**src/rtl/alu_pkg.sv**
```systemverilog
// Shared ALU definitions: op-code encoding and small decode helpers.
// Used by the bit-slice ALU, the word-level ALU and the control decoder.
package alu_pkg;

    localparam logic [2:0] OP_ADD  = 3'b000;
    localparam logic [2:0] OP_XOR  = 3'b001;
    localparam logic [2:0] OP_SUB  = 3'b010;
    localparam logic [2:0] OP_RSVD = 3'b011;
    localparam logic [2:0] OP_AND  = 3'b100;
    localparam logic [2:0] OP_OR   = 3'b101;
    localparam logic [2:0] OP_NOR  = 3'b110;
    localparam logic [2:0] OP_SLT  = 3'b111;

    // SUB and SLT both compute a + ~b + cin; only ADD feeds b through unchanged.
    function automatic logic op_inverts_b(input logic [2:0] op);
        return (op == OP_SUB) || (op == OP_SLT);
    endfunction

    // Only the arithmetic ops drive the carry chain; logic ops and the
    // reserved code force cout low so the chain never sees stale carries.
    function automatic logic op_uses_carry(input logic [2:0] op);
        return (op == OP_ADD) || (op == OP_SUB) || (op == OP_SLT);
    endfunction

endpackage

```
**src/rtl/full_adder_1bit.sv**
```systemverilog
// Combinational one-bit full adder.
module full_adder_1bit (
    input  logic a,
    input  logic b,
    input  logic cin,
    output logic s,
    output logic c
);

    assign s = a ^ b ^ cin;
    assign c = (a & b) | (a & cin) | (b & cin);

endmodule

```
**src/rtl/alu_1bit.sv**
```systemverilog
// One bit slice of the datapath ALU. Slices chain through cin/cout; result
// and cout are registered, so each slice has one cycle of latency.
module alu_1bit
    import alu_pkg::*;
(
    input  logic       clk,
    input  logic       rst,
    output logic       result,
    output logic       cout,
    input  logic       a,
    input  logic       b,
    input  logic [2:0] op,
    input  logic       cin,
    input  logic       less
);

    logic bb;
    logic fa_s;
    logic fa_c;
    logic result_nxt;
    logic cout_nxt;
    logic result_p1;
    logic cout_p1;

    // Operand B is inverted for subtraction-style ops ahead of the adder.
    assign bb = op_inverts_b(op) ? ~b : b;

    full_adder_1bit u_fa (
        .a   (a),
        .b   (bb),
        .cin (cin),
        .s   (fa_s),
        .c   (fa_c)
    );

    // Op-select mux: picks this slice's result and gates the carry-out.
    always_comb begin
        result_nxt = 1'b0;
        case (op)
            OP_ADD:  result_nxt = fa_s;
            OP_XOR:  result_nxt = a ^ b;
            OP_SUB:  result_nxt = fa_s;
            OP_AND:  result_nxt = a & b;
            OP_OR:   result_nxt = a | b;
            OP_NOR:  result_nxt = ~(a | b);
            OP_SLT:  result_nxt = less;   // adder still runs so the MSB can form the sign
            default: result_nxt = 1'b0;   // reserved code
        endcase
        cout_nxt = op_uses_carry(op) ? fa_c : 1'b0;
    end

    // ---- stage boundary: output register ----
    // Output flops: cleared by reset, otherwise capture the slice function.
    always_ff @(posedge clk) begin
        if (rst) begin
            result_p1 <= 1'b0;
            cout_p1   <= 1'b0;
        end else begin
            result_p1 <= result_nxt;
            cout_p1   <= cout_nxt;
        end
    end

    assign result = result_p1;
    assign cout   = cout_p1;

endmodule

```
**config.mk**
```make
export PLATFORM = ihp-sg13g2
export DESIGN_NAME = alu_1bit
export DESIGN_NICKNAME = d
export VERILOG_FILES = /design/src/rtl/alu_pkg.sv /design/src/rtl/full_adder_1bit.sv /design/src/rtl/alu_1bit.sv
export SDC_FILE = /design/constraint.sdc
export NUM_CORES = 1
export LEC_CHECK = 0
export BUFFER_PORTS_ARGS = -buffer_cell sg13g2_buf_2
export CAP_MARGIN = 0
export CORE_AREA = 25 25 88 91
export CTS_BUF_LIST = sg13g2_buf_2 sg13g2_buf_4 sg13g2_buf_8
export CTS_CLUSTER_SIZE = 8
export DETAILED_ROUTE_END_ITERATION = 6
export DIE_AREA = 0 0 113 116
export SETUP_SLACK_MARGIN = 0.5
export SKIP_LAST_GASP = 1
export SYNTH_ARGS = -nofsm -noshare
export SYNTH_HDL_FRONTEND = slang
export SYNTH_HIERARCHICAL = 1
export SYNTH_SLANG_ARGS = --single-unit
```
**constraint.sdc**
```tcl
create_clock -name clk -period 1.2 [get_ports clk]
set_input_delay 0.3 -clock clk [delete_from_list [all_inputs] [get_ports clk]]
set_output_delay 0.3 -clock clk [all_outputs]
set_load 0.01 [all_outputs]
```
**ihp-sg13g2_excerpts/config.mk**
```make
# Excerpt of ihp-sg13g2/config.mk
# The design's config.mk overrides what is set with ?=.
export DONT_USE_CELLS += \
sg13g2_lgcp_1 \
sg13g2_sighold \
sg13g2_slgcp_1 \
sg13g2_dfrbp_2
export IO_PLACER_V ?= Metal2
export IO_PLACER_H ?= Metal3
export MIN_ROUTING_LAYER    ?= Metal2
export MAX_ROUTING_LAYER    ?= Metal5
```
**ihp-sg13g2_excerpts/tech.lef**
```lef
# Excerpt of ihp-sg13g2/lef/sg13g2_tech.lef
LAYER Metal1
  TYPE ROUTING ;
  DIRECTION HORIZONTAL ;
  PITCH 0.42 ;
  WIDTH 0.16 ;
END Metal1
LAYER Metal2
  TYPE ROUTING ;
  DIRECTION VERTICAL ;
  PITCH 0.48 ;
  WIDTH 0.20 ;
END Metal2
LAYER Metal3
  TYPE ROUTING ;
  DIRECTION HORIZONTAL ;
  PITCH 0.42 ;
  WIDTH 0.20 ;
END Metal3
LAYER Metal4
  TYPE ROUTING ;
  DIRECTION VERTICAL ;
  PITCH 0.48 ;
  WIDTH 0.20 ;
END Metal4
LAYER Metal5
  TYPE ROUTING ;
  DIRECTION HORIZONTAL ;
  PITCH 0.42 ;
  WIDTH 0.20 ;
END Metal5
# Excerpt of ihp-sg13g2/lef/sg13g2_stdcell.lef
SITE CoreSite
  CLASS CORE ;
  SIZE 0.48 BY 3.78 ;
END CoreSite
```
**ihp-sg13g2_excerpts/setRC.tcl**
```tcl
# Excerpt of ihp-sg13g2/setRC.tcl
# Resistance in kohm and capacitance in pF, per um of wire. Final timing uses extracted values instead.
set_layer_rc -layer Metal2 -resistance 2.53519E-03 -capacitance 1.69121E-04
set_layer_rc -layer Metal3 -resistance 1.54329E-03 -capacitance 1.82832E-04
set_layer_rc -layer Metal4 -resistance 6.31424E-04 -capacitance 1.66454E-04
set_layer_rc -layer Metal5 -resistance 6.84051E-04 -capacitance 8.57431E-05
set_wire_rc -signal -resistance 2.07259E-03 -capacitance 1.73072E-04
set_wire_rc -clock -resistance 2.48603E-03 -capacitance 1.44812E-04
```
**ihp-sg13g2_excerpts/cells.lib**
```liberty
/* Parts of the Liberty data used for synthesis and timing (excerpt, values as in the source). It
   holds, for a selection of cell families, the type with the most total area after synthesis of the
   first run. Some cells of the worst setup path after layout of the first run are included. Some of
   that path's arcs have their delay table, in full. Of an arc's conditions, only those that set its
   delay on the path are kept. Further tables are examples, with their first few index points only.
   Other cells, attributes and tables are omitted. */
/* ihp-sg13g2/lib/sg13g2_stdcell_typ_1p20V_25C.lib */
library (sg13g2_stdcell_typ_1p20V_25C) {
  delay_model : table_lookup;
  capacitive_load_unit (1,pf);
  leakage_power_unit : "1pW";
  time_unit : "1ns";
  voltage_unit : "1V";
  input_threshold_pct_fall : 50;
  input_threshold_pct_rise : 50;
  nom_temperature : 25;
  nom_voltage : 1.2;
  output_threshold_pct_fall : 50;
  output_threshold_pct_rise : 50;
  slew_lower_threshold_pct_fall : 20;
  slew_lower_threshold_pct_rise : 20;
  slew_upper_threshold_pct_fall : 80;
  slew_upper_threshold_pct_rise : 80;
  operating_conditions (sg13g2_stdcell_typ_1p20V_25C) {
    process : 1;
    temperature : 25;
    voltage : 1.2;
  }
  lu_table_template (TIMING_DELAY_7x7ds1) {
    variable_1 : input_net_transition;
    variable_2 : total_output_net_capacitance;
  }
  power_lut_template (passive_POWER_7x1ds1) {
    variable_1 : input_transition_time;
  }
  cell (sg13g2_a21oi_1) {
    area : 9.072;
    cell_leakage_power : 114.477;
    pin (Y) {
      direction : "output";
      function : "!((A1*A2)+B1)";
      max_capacitance : 0.3;
    }
    pin (A1) {
      direction : "input";
      capacitance : 0.00301392;
    }
    pin (A2) {
      direction : "input";
      capacitance : 0.00304949;
    }
    pin (B1) {
      direction : "input";
      capacitance : 0.00287829;
    }
  }
  cell (sg13g2_a22oi_1) {
    area : 10.8486;
    pin (Y) {
      direction : "output";
      function : "!((A1*A2)+(B1*B2))";
      max_capacitance : 0.3;
      timing () {
        related_pin : "A2";
        timing_sense : negative_unate;
        timing_type : combinational;
        when : "(A1 * B1)";
        cell_fall (TIMING_DELAY_7x7ds1) {
          index_1 ("0.0186, 0.0966, 0.174, 0.3294, 0.6408, 1.263, 2.5074");
          index_2 ("0.001, 0.0234, 0.039, 0.0648, 0.108, 0.18, 0.3");
          values ( \
            "0.0483823, 0.143352, 0.207556, 0.313234, 0.489833, 0.783476, 1.27286", \
            "0.0785711, 0.180684, 0.24529, 0.35105, 0.527692, 0.821877, 1.31111", \
            "0.0991092, 0.213344, 0.280313, 0.387183, 0.563914, 0.857796, 1.34772", \
            "0.128457, 0.267354, 0.341973, 0.455268, 0.635353, 0.929886, 1.41931", \
            "0.169431, 0.35269, 0.443231, 0.572798, 0.768603, 1.07312, 1.56514", \
            "0.22376, 0.479604, 0.596449, 0.759849, 0.99071, 1.33081, 1.84813", \
            "0.296955, 0.653392, 0.818748, 1.03711, 1.3335, 1.7479, 2.33821" \
          );
        }
      }
    }
    pin (A1) {
      direction : "input";
      capacitance : 0.00310361;
    }
    pin (A2) {
      direction : "input";
      capacitance : 0.00309569;
    }
    pin (B1) {
      direction : "input";
      capacitance : 0.00303787;
    }
    pin (B2) {
      direction : "input";
      capacitance : 0.00301539;
    }
  }
  cell (sg13g2_and2_1) {
    area : 9.072;
    cell_leakage_power : 137.61;
    pin (X) {
      direction : "output";
      function : "(A*B)";
      max_capacitance : 0.3;
    }
    pin (A) {
      direction : "input";
      capacitance : 0.00254256;
    }
    pin (B) {
      direction : "input";
      capacitance : 0.00253612;
    }
  }
  cell (sg13g2_buf_16) {
    area : 45.36;
    pin (X) {
      direction : "output";
      function : "A";
      max_capacitance : 4.8;
      timing () {
        related_pin : "A";
        timing_sense : positive_unate;
        timing_type : combinational;
        cell_fall (TIMING_DELAY_7x7ds1) {
          index_1 ("0.0186, 0.0966, 0.174, 0.3294, 0.6408, 1.263, 2.5074");
          index_2 ("0.001, 0.3744, 0.624, 1.0368, 1.728, 2.88, 4.8");
          values ( \
            "0.0631229, 0.12956, 0.165312, 0.223308, 0.320019, 0.480939, 0.749005", \
            "0.100157, 0.167888, 0.203552, 0.261638, 0.358405, 0.519348, 0.78702", \
            "0.124746, 0.194519, 0.230303, 0.288416, 0.385101, 0.546034, 0.813954", \
            "0.160312, 0.234926, 0.270804, 0.328902, 0.425571, 0.586231, 0.854067", \
            "0.208986, 0.292811, 0.329244, 0.386726, 0.482565, 0.643289, 0.910704", \
            "0.26891, 0.367907, 0.406347, 0.464199, 0.560185, 0.719694, 0.985989", \
            "0.346639, 0.465055, 0.50836, 0.569306, 0.66554, 0.826143, 1.0922" \
          );
        }
      }
    }
    pin (A) {
      direction : "input";
      capacitance : 0.0170499;
    }
  }
  cell (sg13g2_dfrbpq_1) {
    area : 48.9888;
    cell_leakage_power : 510.516;
    pin (Q) {
      direction : "output";
      function : "IQ";
      max_capacitance : 0.3;
    }
    pin (CLK) {
      direction : "input";
      capacitance : 0.00276968;
      internal_power () {
        rise_power (passive_POWER_7x1ds1) {
          index_1 ("0.0186, 0.0966");
          values ( \
            "0.0110468, 0.0106605" \
          );
        }
      }
    }
    pin (D) {
      direction : "input";
      capacitance : 0.00141962;
    }
    pin (RESET_B) {
      direction : "input";
      capacitance : 0.00508666;
    }
    ff (IQ,IQN) {
      clear : "RESET_B'";
      clocked_on : "CLK";
      next_state : "D";
    }
  }
  cell (sg13g2_nor2_1) {
    area : 7.2576;
    cell_leakage_power : 82.9235;
    pin (Y) {
      direction : "output";
      function : "!(A+B)";
      max_capacitance : 0.3;
    }
    pin (A) {
      direction : "input";
      capacitance : 0.00304068;
    }
    pin (B) {
      direction : "input";
      capacitance : 0.00291906;
    }
  }
  cell (sg13g2_xnor2_1) {
    area : 14.5152;
    cell_leakage_power : 194.767;
    pin (Y) {
      direction : "output";
      function : "!(A^B)";
      max_capacitance : 0.3;
      timing () {
        related_pin : "B";
        timing_sense : positive_unate;
        timing_type : combinational;
        when : "A";
        cell_rise (TIMING_DELAY_7x7ds1) {
          index_1 ("0.0186, 0.0966, 0.174, 0.3294, 0.6408, 1.263, 2.5074");
          index_2 ("0.001, 0.0234, 0.039, 0.0648, 0.108, 0.18, 0.3");
          values ( \
            "0.0680719, 0.134896, 0.177704, 0.248856, 0.36832, 0.567506, 0.899342", \
            "0.100331, 0.168662, 0.211868, 0.283028, 0.402285, 0.601294, 0.933372", \
            "0.121679, 0.190904, 0.234317, 0.305513, 0.424818, 0.623668, 0.955764", \
            "0.151833, 0.223555, 0.266759, 0.337825, 0.457747, 0.656362, 0.988317", \
            "0.193827, 0.272249, 0.315637, 0.386263, 0.505466, 0.704191, 1.03646", \
            "0.248798, 0.339586, 0.384086, 0.45566, 0.573466, 0.77121, 1.1025", \
            "0.320612, 0.432492, 0.480335, 0.552726, 0.672576, 0.87284, 1.20327" \
          );
        }
      }
    }
    pin (A) {
      direction : "input";
      capacitance : 0.00562179;
    }
    pin (B) {
      direction : "input";
      capacitance : 0.00508831;
    }
  }
}
```
The excerpt's cells in the synthesized netlist of the first run

Cells by type:

| cell            | number | area (µm²) |
|---|---|---|
| dfrbpq_1        | 2      | 98.0 |
| xnor2_1         | 3      | 43.5 |
| nor2_1          | 4      | 29.0 |
| and2_1          | 3      | 27.2 |
| a21oi_1         | 2      | 18.1 |
| a22oi_1         | 1      | 10.8 |
| other types (9) | 15     | 143.3 |
| all cells       | 30     | 370.1 |

Cell delays on the worst setup path of the routed design of the first run

Loads are pin plus wire capacitance. Wire resistance can move a delay away from a plain table lookup.

Path kind: input -> register
Input arrival: 0.3000 ns

Arcs:

| cell    | pins  | transitions | wire delay to the input (ns) | input slew (ns) | fanout | load capacitance (pF) | arc delay (ns) |
|---|---|---|---|---|---|---|---|
| buf_16  | A->X  | fall->fall  | 0.0003                       | 0.0007          | 3      | 0.0132                | 0.0568 |
| and2_1  | B->X  | fall->fall  | 0.0001                       | 0.0179          | 1      | 0.0035                | 0.0673 |
| o21ai_1 | A2->Y | fall->rise  | 0.0000                       | 0.0219          | 1      | 0.0057                | 0.0928 |
| xnor2_1 | B->Y  | rise->rise  | 0.0000                       | 0.0898          | 2      | 0.0083                | 0.1196 |
| xnor2_1 | B->Y  | rise->rise  | 0.0000                       | 0.1027          | 1      | 0.0058                | 0.1168 |
| xnor2_1 | B->Y  | rise->rise  | 0.0000                       | 0.0875          | 1      | 0.0036                | 0.1044 |
| a22oi_1 | A2->Y | rise->fall  | 0.0000                       | 0.0694          | 1      | 0.0046                | 0.0840 |
| o21ai_1 | A2->Y | fall->rise  | 0.0000                       | 0.0568          | 1      | 0.0031                | 0.0881 |
| and3_1  | B->X  | rise->rise  | 0.0000                       | 0.0718          | 1      | 0.0024                | 0.1249 |

Data arrival time: 1.1553 ns
Required time: 1.2148 ns
Path slack: 0.0595 ns

==> results of run 1 <==
[metrics by stage]
stage           util  hold WS (ns)  total power, mW  area (um2)  setup WS (ns)
2_1_floorplan      -         0.359            0.126         377       -0.00250
3_3_place_gp   0.126         0.433            0.150         504        -0.0936
3_5_place_dp   0.126         0.440            0.151         504         -0.106
4_1_cts        0.153         0.301            0.240         613         0.0473
5_1_grt        0.153         0.306            0.252         613        -0.0437
6_report       0.153         0.304            0.237         613         0.0595
[what timing repair did]
action                     4_1_cts  5_1_grt
setup buffers                    1        0
pin swaps                        3        3
setup endpoints to repair        2        3
gates resized for setup          9        0
[flip-flops by register name (all words and copies together) (netlist names)]
name,count
cout,1
result,1
[metal layers]
layer,vias to the layer above,track usage,routed length (um)
Metal5,-,0,0
Metal4,0,0,0
Metal3,0,0.0218,516
Metal2,81,0.0246,421
Metal1,139,-,-
[synthesized netlist by cell type (all sizes together)]
library cell	n
nor2b	3
tiehi	1
dfrbpq	2
a22oi	1
a21oi	2
nor2	4
and2	3
xnor2	3
nor3	1
and3	2
mux2	1
nand2	1
a221oi	1
o21ai	2
inv	3
[final timing paths]
path              startpoint  endpoint  slack (ns)
hold / removal           rst      cout        0.30
setup / recovery       op[2]    result        0.06
[worst max-delay path, cell delays in order]
cell     delay, ns
buf_16        0.06
and2_1        0.07
o21ai_1       0.09
xnor2_1       0.12
xnor2_1       0.12
xnor2_1       0.10
a22oi_1       0.08
o21ai_1       0.09
and3_1        0.12
[logic make-up after synthesis]
| family | after synthesis |
|---|---|
| compound gates | 6 |
| xor+xnor | 3 |
| buf+inv | 3 |
| flops | 2 |
| mux | 1 |
| other cells | 1 |
| simple gates | 14 |
[where the power goes]
group / total, mW / internal (mW) / switching [mW]
Clock: 0.0735 / 0.0485 / 0.0248
Combinational: 0.0676 / 0.0395 / 0.0281
Sequential: 0.0963 / 0.0957 / 0.000557
[final cells by class]
cell class / count / area, um2
fill: 302 / 3400
multi-input combinational: 24 / 269
timing repair buffer: 16 / 187
sequential: 2 / 98.0
clock buffer: 3 / 27.2
inverter: 3 / 18.1
tie: 2 / 14.5
==> flow_summary.yaml, run 1 <==
run_status:
  outcome: "finished clean"
setup_path:
  end_kind: "register"
  worstPathMaxFanout: 3
  start_kind: "input pin"
  crit_type: "in2reg"
  critical_path_arrival_ns: 1.16
  required_ns: 1.21
clocking:
  cts_root_buf: "buf_2"
  htreeDepth: 1
  clock_path_buffers: 2
  clk_pin_slew_ns: 0.02
  cts_buffers: 3
  clock_sinks: 2
  hold_buffers: 0
  cts_tree: "built"
timing:
  drv_slew: 0
  rsz0062_at_grt: "yes"
  drv_fanout: 0
  max-slew-margin-rel: 0.947
  hold_viol: 0
  post-route-period-util: 0.950
  finalSetupTns_ns: 0
  fmaxAchievable_ghz: 0.877
  tightest_slew_ns: 0.133
  period_needed_ns: 1.14
  finalSetupViolations: 0
synth:
  synth_comb_area_leader: "simple AND/OR/NAND/NOR gates"
  synthDistinctLibCells: 15
  synthSimpleGateAreaFrac: 0.338
  yosys-top-cells-area: "dfrbpq_1 (26%), xnor2_1 (12%), nor2_1 (7.8%)"
  yosysSeqAreaShare: 0.265
  synth-seq-cells: 2
  netlist_instances: 30
  yosysWarnings: 4
  synth_top_cell_area_share: 0.265
  synth.cell_area_um2: 370
  synth_top_area_cell: "dfrbpq_1"
  synthMuxAreaShare: 0.0490
  avgSynthCellArea_um2: 12.3
  synth_compound_area_frac: 0.167
  synthXorXnorAreaFrac: 0.118
floorplan:
  die_area_um2: 13100
  die_h_um: 116
  initial_utilization: 0.0923
  io-pin-count: 11
  core_um2: 4010
  die_width_um: 113
  taps: 0
  rows: 17
finish:
  layout_common_cells: "buf_2 (12), buf_1 (5), and2_1 (3), xnor2_1 (3), nor2b_1 (3)"
  final_common_cell: "buf_2"
  areaGrowthSynthToFinish_pct: 65.7
  final_nets: 61
  antenna_cells: 0
  drive_gt1_frac: 0.380
  instances_no_fill: 50
place:
  place_inst: 46
  port_buffers: 10
  globalplace.congestion: 0.488
  place.detailed.hpwl_um: 759
routing:
  viasPerCell: 4.40
  vias: 220
  dr.pass1.iters: 2
  drc: 0
  initialDrtViolationCount: 9
  ant_nets: 0
  wire_per_inst_um: 18.7
  drt-total-wl_um: 937
pwr:
  p_per_area_nw_per_um2: 387
  leakage_nw: 215
  ir_worst_vdd_v: 0.000889
global_route:
  track_usage: 0.0116
  grt_max_degree: 6
  grt_pass1_vias: 270
  grt-ovfl-total: 0
  grt_first_pass_wirelength_um: 1560
  antenna_found_initial: 0
hold_path:
  holdPathStages: 2
  hold_path.class: "in2reg"
flow_run:
  max_cap_violations: 0
No activity file was read; power rests on OpenSTA's default activity.
==> run 2: changes to the inputs <==
--- a/config.mk
+++ b/config.mk
@@ -7,11 +7,14 @@
 export LEC_CHECK = 0
 export BUFFER_PORTS_ARGS = -buffer_cell sg13g2_buf_2
 export CAP_MARGIN = 0
+export CELL_PAD_IN_SITES_DETAIL_PLACEMENT = 0
+export CELL_PAD_IN_SITES_GLOBAL_PLACEMENT = 2
 export CORE_AREA = 25 25 88 91
 export CTS_BUF_LIST = sg13g2_buf_2 sg13g2_buf_4 sg13g2_buf_8
 export CTS_CLUSTER_SIZE = 8
 export DETAILED_ROUTE_END_ITERATION = 6
 export DIE_AREA = 0 0 113 116
+export PLACE_DENSITY = 0.4
 export SETUP_SLACK_MARGIN = 0.5
 export SKIP_LAST_GASP = 1
 export SYNTH_ARGS = -nofsm -noshare
==> run 2 against run 1 <==
The run now ends with setup timing unresolved. Non-clock buffer count grew 1. Clock power shrank 4.4%. Fmax fell by 5.7%. Core utilization is 0.18 points higher. Critical path type unchanged. Largest cell class unchanged. Highest routed layer unchanged.
==> flow_summary.yaml, run 2 (synthesis results as in run 1) <==
clocking:
  htreeDepth: 1
  cts_tree: "built"
  clk_pin_slew_ns: 0.02
  hold_buffers: 0
  cts_buffers: 3
  clock_sinks: 2
  clock_path_buffers: 2
  cts_root_buf: "buf_2"
finish:
  seq_area_um2: 98.0
  drive_gt1_frac: 0.373
  utilization: 0.155
  num-fill-cells: 317
  final_nets: 62
  areaGrowthSynthToFinish_pct: 67.6
  final_common_cell: "buf_2"
  antenna_cells: 0
  multi_input_area_um2: 269
  layout_common_cells: "buf_2 (12), buf_1 (6), and2_1 (3), xnor2_1 (3), nor2b_1 (3)"
timing:
  hold_slack_ns: 0.301
  tightest_slew_ns: 0.132
  rsz0062_at_grt: "yes"
  hold_viol: 0
  finalSetupTns_ns: -0.00908
  setup_ws_ns: -0.00908
  drv_fanout: 0
  max-slew-margin-rel: 0.948
  period_needed_ns: 1.21
  finalSetupViolations: 1
  drv_slew: 0
  post-route-period-util: 1.01
  fmaxAchievable_ghz: 0.827
global_route:
  grt_pass1_vias: 298
  grt-ovfl-total: 0
  grt_first_pass_wirelength_um: 1620
  grt_max_degree: 6
  track_usage: 0.0117
  antenna_found_initial: 0
routing:
  wl_metal3_um: 606
  wire_per_inst_um: 20.0
  viasPerCell: 4.73
  wl_metal4_um: 0
  drc: 0
  initialDrtViolationCount: 22
  ant_nets: 0
  vias: 241
  wl_metal2_um: 414
  drt-total-wl_um: 1020
  dr.pass1.iters: 2
setup_path:
  cp_slowest_cell: "and3_1"
  cp_top_family: "XOR/XNOR gates"
  critPathMaxStageDelay_ns: 0.14
  crit_type: "in2reg"
  worstPathMaxFanout: 3
  path_buf_inv: 1
  end_kind: "register"
  crit_chain: "buf_16, and2_1, o21ai_1, xnor2_1, xnor2_1, xnor2_1, a22oi_1, o21ai_1, and3_1"
  crit_path_frequent_cell: "xnor2_1"
  critical_path_arrival_ns: 1.22
  required_ns: 1.21
  start_kind: "input pin"
pwr:
  p_per_area_nw_per_um2: 380
  seqPwrFrac: 0.408
  ir_worst_vdd_v: 0.000547
  p_sw_mw: 0.0516
  p_int_mw: 0.184
  leakage_nw: 211
  clockPowerShare: 0.298
  p_total_mw: 0.236
  power_frac_comb: 0.294
  switching_share: 0.219
floorplan:
  die_width_um: 113
  initial_utilization: 0.0923
  die_h_um: 116
  core_um2: 4010
  rows: 17
  io-pin-count: 11
  taps: 0
  die_area_um2: 13100
run_status:
  outcome: "finished, violations left"
  failed_checks: "setup timing"
hold_path:
  hold_path.class: "in2reg"
flow_run:
  max_cap_violations: 0
place:
  place.detailed.hpwl_um: 874
  port_buffers: 10
  globalplace.congestion: 0.486
  place_ws_ns: -0.184
run 2: path summary, 6_finish.rpt:
check	endpoint	cells after the start	start	slack (ns)
max	result	9	op[2]	-0.009
min	cout	2	rst	0.30
run 2: metal layers:
layer / GRT usage / share of wire
Metal2: 0.0207 / 0.41
Metal3: 0.0255 / 0.59
Metal5: 0 / 0
Metal4: 0 / 0
run 2: metrics by stage:
step	instances	cell area, um2
final	51	621
after global routing	51	621
after CTS	51	615
after detailed placement	47	512
after global placement	47	512
after floorplan	31	377
run 2: power by group through the flow:
stage	Combinational (mW)	Clock [mW]	Sequential (mW)
after global placement	0.0575	0	0.0969
after floorplan	0.0278	0	0.0979
final	0.0694	0.0703	0.0963
after CTS	0.0688	0.0728	0.0963
after global routing	0.0772	0.0778	0.0965
after detailed placement	0.0563	0	0.0969
run 2: final cells by class:
| type | count | area share |
|---|---|---|
| timing repair buffer | 17 | 0.313 |
| clock buffer | 3 | 0.0439 |
| tie | 2 | 0.0234 |
| multi-input combinational | 24 | 0.433 |
| inverter | 3 | 0.0292 |
| sequential | 2 | 0.158 |
run 2: what timing repair did:
| action | 4_1_cts | 5_1_grt |
|---|---|---|
| gates resized for setup | 7 | 2 |
| pin swaps | 2 | 1 |
| hold endpoints to repair | 0 | 0 |
| setup buffers | 1 | 0 |
| endpoints found under the setup margin | 2 | 2 |
==> run 3: changes to the inputs <==
--- a/config.mk
+++ b/config.mk
@@ -7,7 +7,7 @@
 export LEC_CHECK = 0
 export BUFFER_PORTS_ARGS = -buffer_cell sg13g2_buf_2
 export CAP_MARGIN = 0
-export CELL_PAD_IN_SITES_DETAIL_PLACEMENT = 0
+export CELL_PAD_IN_SITES_DETAIL_PLACEMENT = 2
 export CELL_PAD_IN_SITES_GLOBAL_PLACEMENT = 2
 export CORE_AREA = 25 25 88 91
 export CTS_BUF_LIST = sg13g2_buf_2 sg13g2_buf_4 sg13g2_buf_8
==> run 3 against run 2 <==
The run still ends with setup timing unresolved. Critical endpoint unchanged. First-iteration DRC count shrank 32%. Global-route usage rose by 0.18 points. Critical path type unchanged. Core utilization did not move. Wire length grew 11%.
==> flow_summary.yaml, run 3 (synthesis results as in run 1) <==
clocking:
  cts_buffers: 3
  clock_path_buffers: 2
  cts_root_buf: "buf_2"
  cts_tree: "built"
  hold_buffers: 0
  clk_pin_slew_ns: 0.02
  clock_sinks: 2
  htreeDepth: 1
timing:
  post-route-period-util: 1.02
  tightest_slew_ns: 0.133
  hold_slack_ns: 0.299
  max-slew-margin-rel: 0.947
  finalSetupViolations: 1
  fmaxAchievable_ghz: 0.820
  period_needed_ns: 1.22
  setup_ws_ns: -0.0200
  drv_slew: 0
  rsz0062_at_grt: "yes"
  hold_viol: 0
  drv_fanout: 0
hold_path:
  min_to: "cout"
  holdCritStartpoint: "rst"
  holdPathStages: 2
  hold_path.class: "in2reg"
finish:
  final_nets: 62
  instances_no_fill: 51
  layout_common_cells: "buf_2 (12), buf_1 (6), and2_1 (3), xnor2_1 (3), nor2b_1 (3)"
  areaGrowthSynthToFinish_pct: 67.6
  drive_gt1_frac: 0.373
  final_cell_area_um2: 621
  final_common_cell: "buf_2"
  antenna_cells: 0
routing:
  ant_nets: 0
  vias: 241
  initialDrtViolationCount: 15
  drc: 0
  drt-total-wl_um: 1130
  dr.pass1.iters: 3
  viasPerCell: 4.73
  wire_per_inst_um: 22.2
global_route:
  track_usage: 0.0135
  antenna_found_initial: 0
  grt-ovfl-total: 0
  grt_pass1_vias: 307
  grt_max_degree: 6
  grt_first_pass_wirelength_um: 1840
setup_path:
  crit_start: "op[2]"
  crit_path_frequent_cell: "xnor2_1"
  critical_path_arrival_ns: 1.23
  start_kind: "input pin"
  end_kind: "register"
  crit_chain: "buf_16, and2_1, o21ai_1, xnor2_1, xnor2_1, xnor2_1, a22oi_1, o21ai_1, and3_1"
  required_ns: 1.21
  worstPathMaxFanout: 3
  cp_slowest_cell: "xnor2_1"
  crit_type: "in2reg"
  critPathMaxStageDelay_ns: 0.14
floorplan:
  taps: 0
  core_um2: 4010
  initial_utilization: 0.0923
  die_h_um: 116
  die_area_um2: 13100
  rows: 17
  die_width_um: 113
  io-pin-count: 11
flow_run:
  max_cap_violations: 0
run_status:
  failed_checks: "setup timing"
  outcome: "finished, violations left"
pwr:
  ir_worst_vdd_v: 0.000367
  leakage_nw: 212
  p_per_area_nw_per_um2: 383
place:
  port_buffers: 10
  place_ws_ns: -0.188
  place_inst: 47
  place.detailed.hpwl_um: 966
  dpl-instance-area_um2: 512
  globalplace.congestion: 0.486
## run 3: timing repair
item	4_1_cts	5_1_grt
pin swaps	2	3
setup endpoints to repair	2	3
gates resized for setup	9	0
cloned	0	0
setup buffers	1	0
## run 3: layout make-up
class	instances	area, um2
fill	316	3390
timing repair buffer	17	194
multi-input combinational	24	269
clock buffer	3	27.2
sequential	2	98.0
tie	2	14.5
inverter	3	18.1
## run 3: layer usage
metal	global-route usage	wire length, um	vias to the layer above	part of all wire
Metal5	0	0	-	0
Metal4	0	0	0	0
Metal3	0.0252	619	0	0.55
Metal1	-	-	143	-
Metal2	0.0292	513	98	0.45
## run 3: critical path, delay by kind of cell
kind            cells  cell delay [ns]
xor+xnor            3             0.38
buf+inv             1             0.06
simple gates        2             0.21
compound gates      3             0.29
## run 3: worst max-delay path by stage
stage | endpoint | slack [ns] | depth (start not counted)
after detailed placement | result | -0.19 | 9
after floorplan | result | -0.002 | 8
final | result | -0.02 | 9
after CTS | result | -0.05 | 9
after global routing | result | -0.13 | 9
after global placement | result | -0.18 | 9
## run 3: report_power, final
part | internal, mW | switching, mW
Combinational | 0.0400 | 0.0304
Sequential | 0.0958 | 0.000524
Clock | 0.0484 | 0.0224
Total | 0.184 | 0.0533
## run 3: through the flow
| stage | util | total power, mW | setup TNS (ns) |
|---|---|---|---|
| after global routing | 0.155 | 0.257 | -0.130 |
| after global placement | 0.128 | 0.154 | -0.182 |
| after detailed placement | 0.128 | 0.155 | -0.188 |
| after floorplan | - | 0.126 | -0.00250 |
| final | 0.155 | 0.238 | -0.0200 |
| after CTS | 0.155 | 0.241 | -0.0497 |
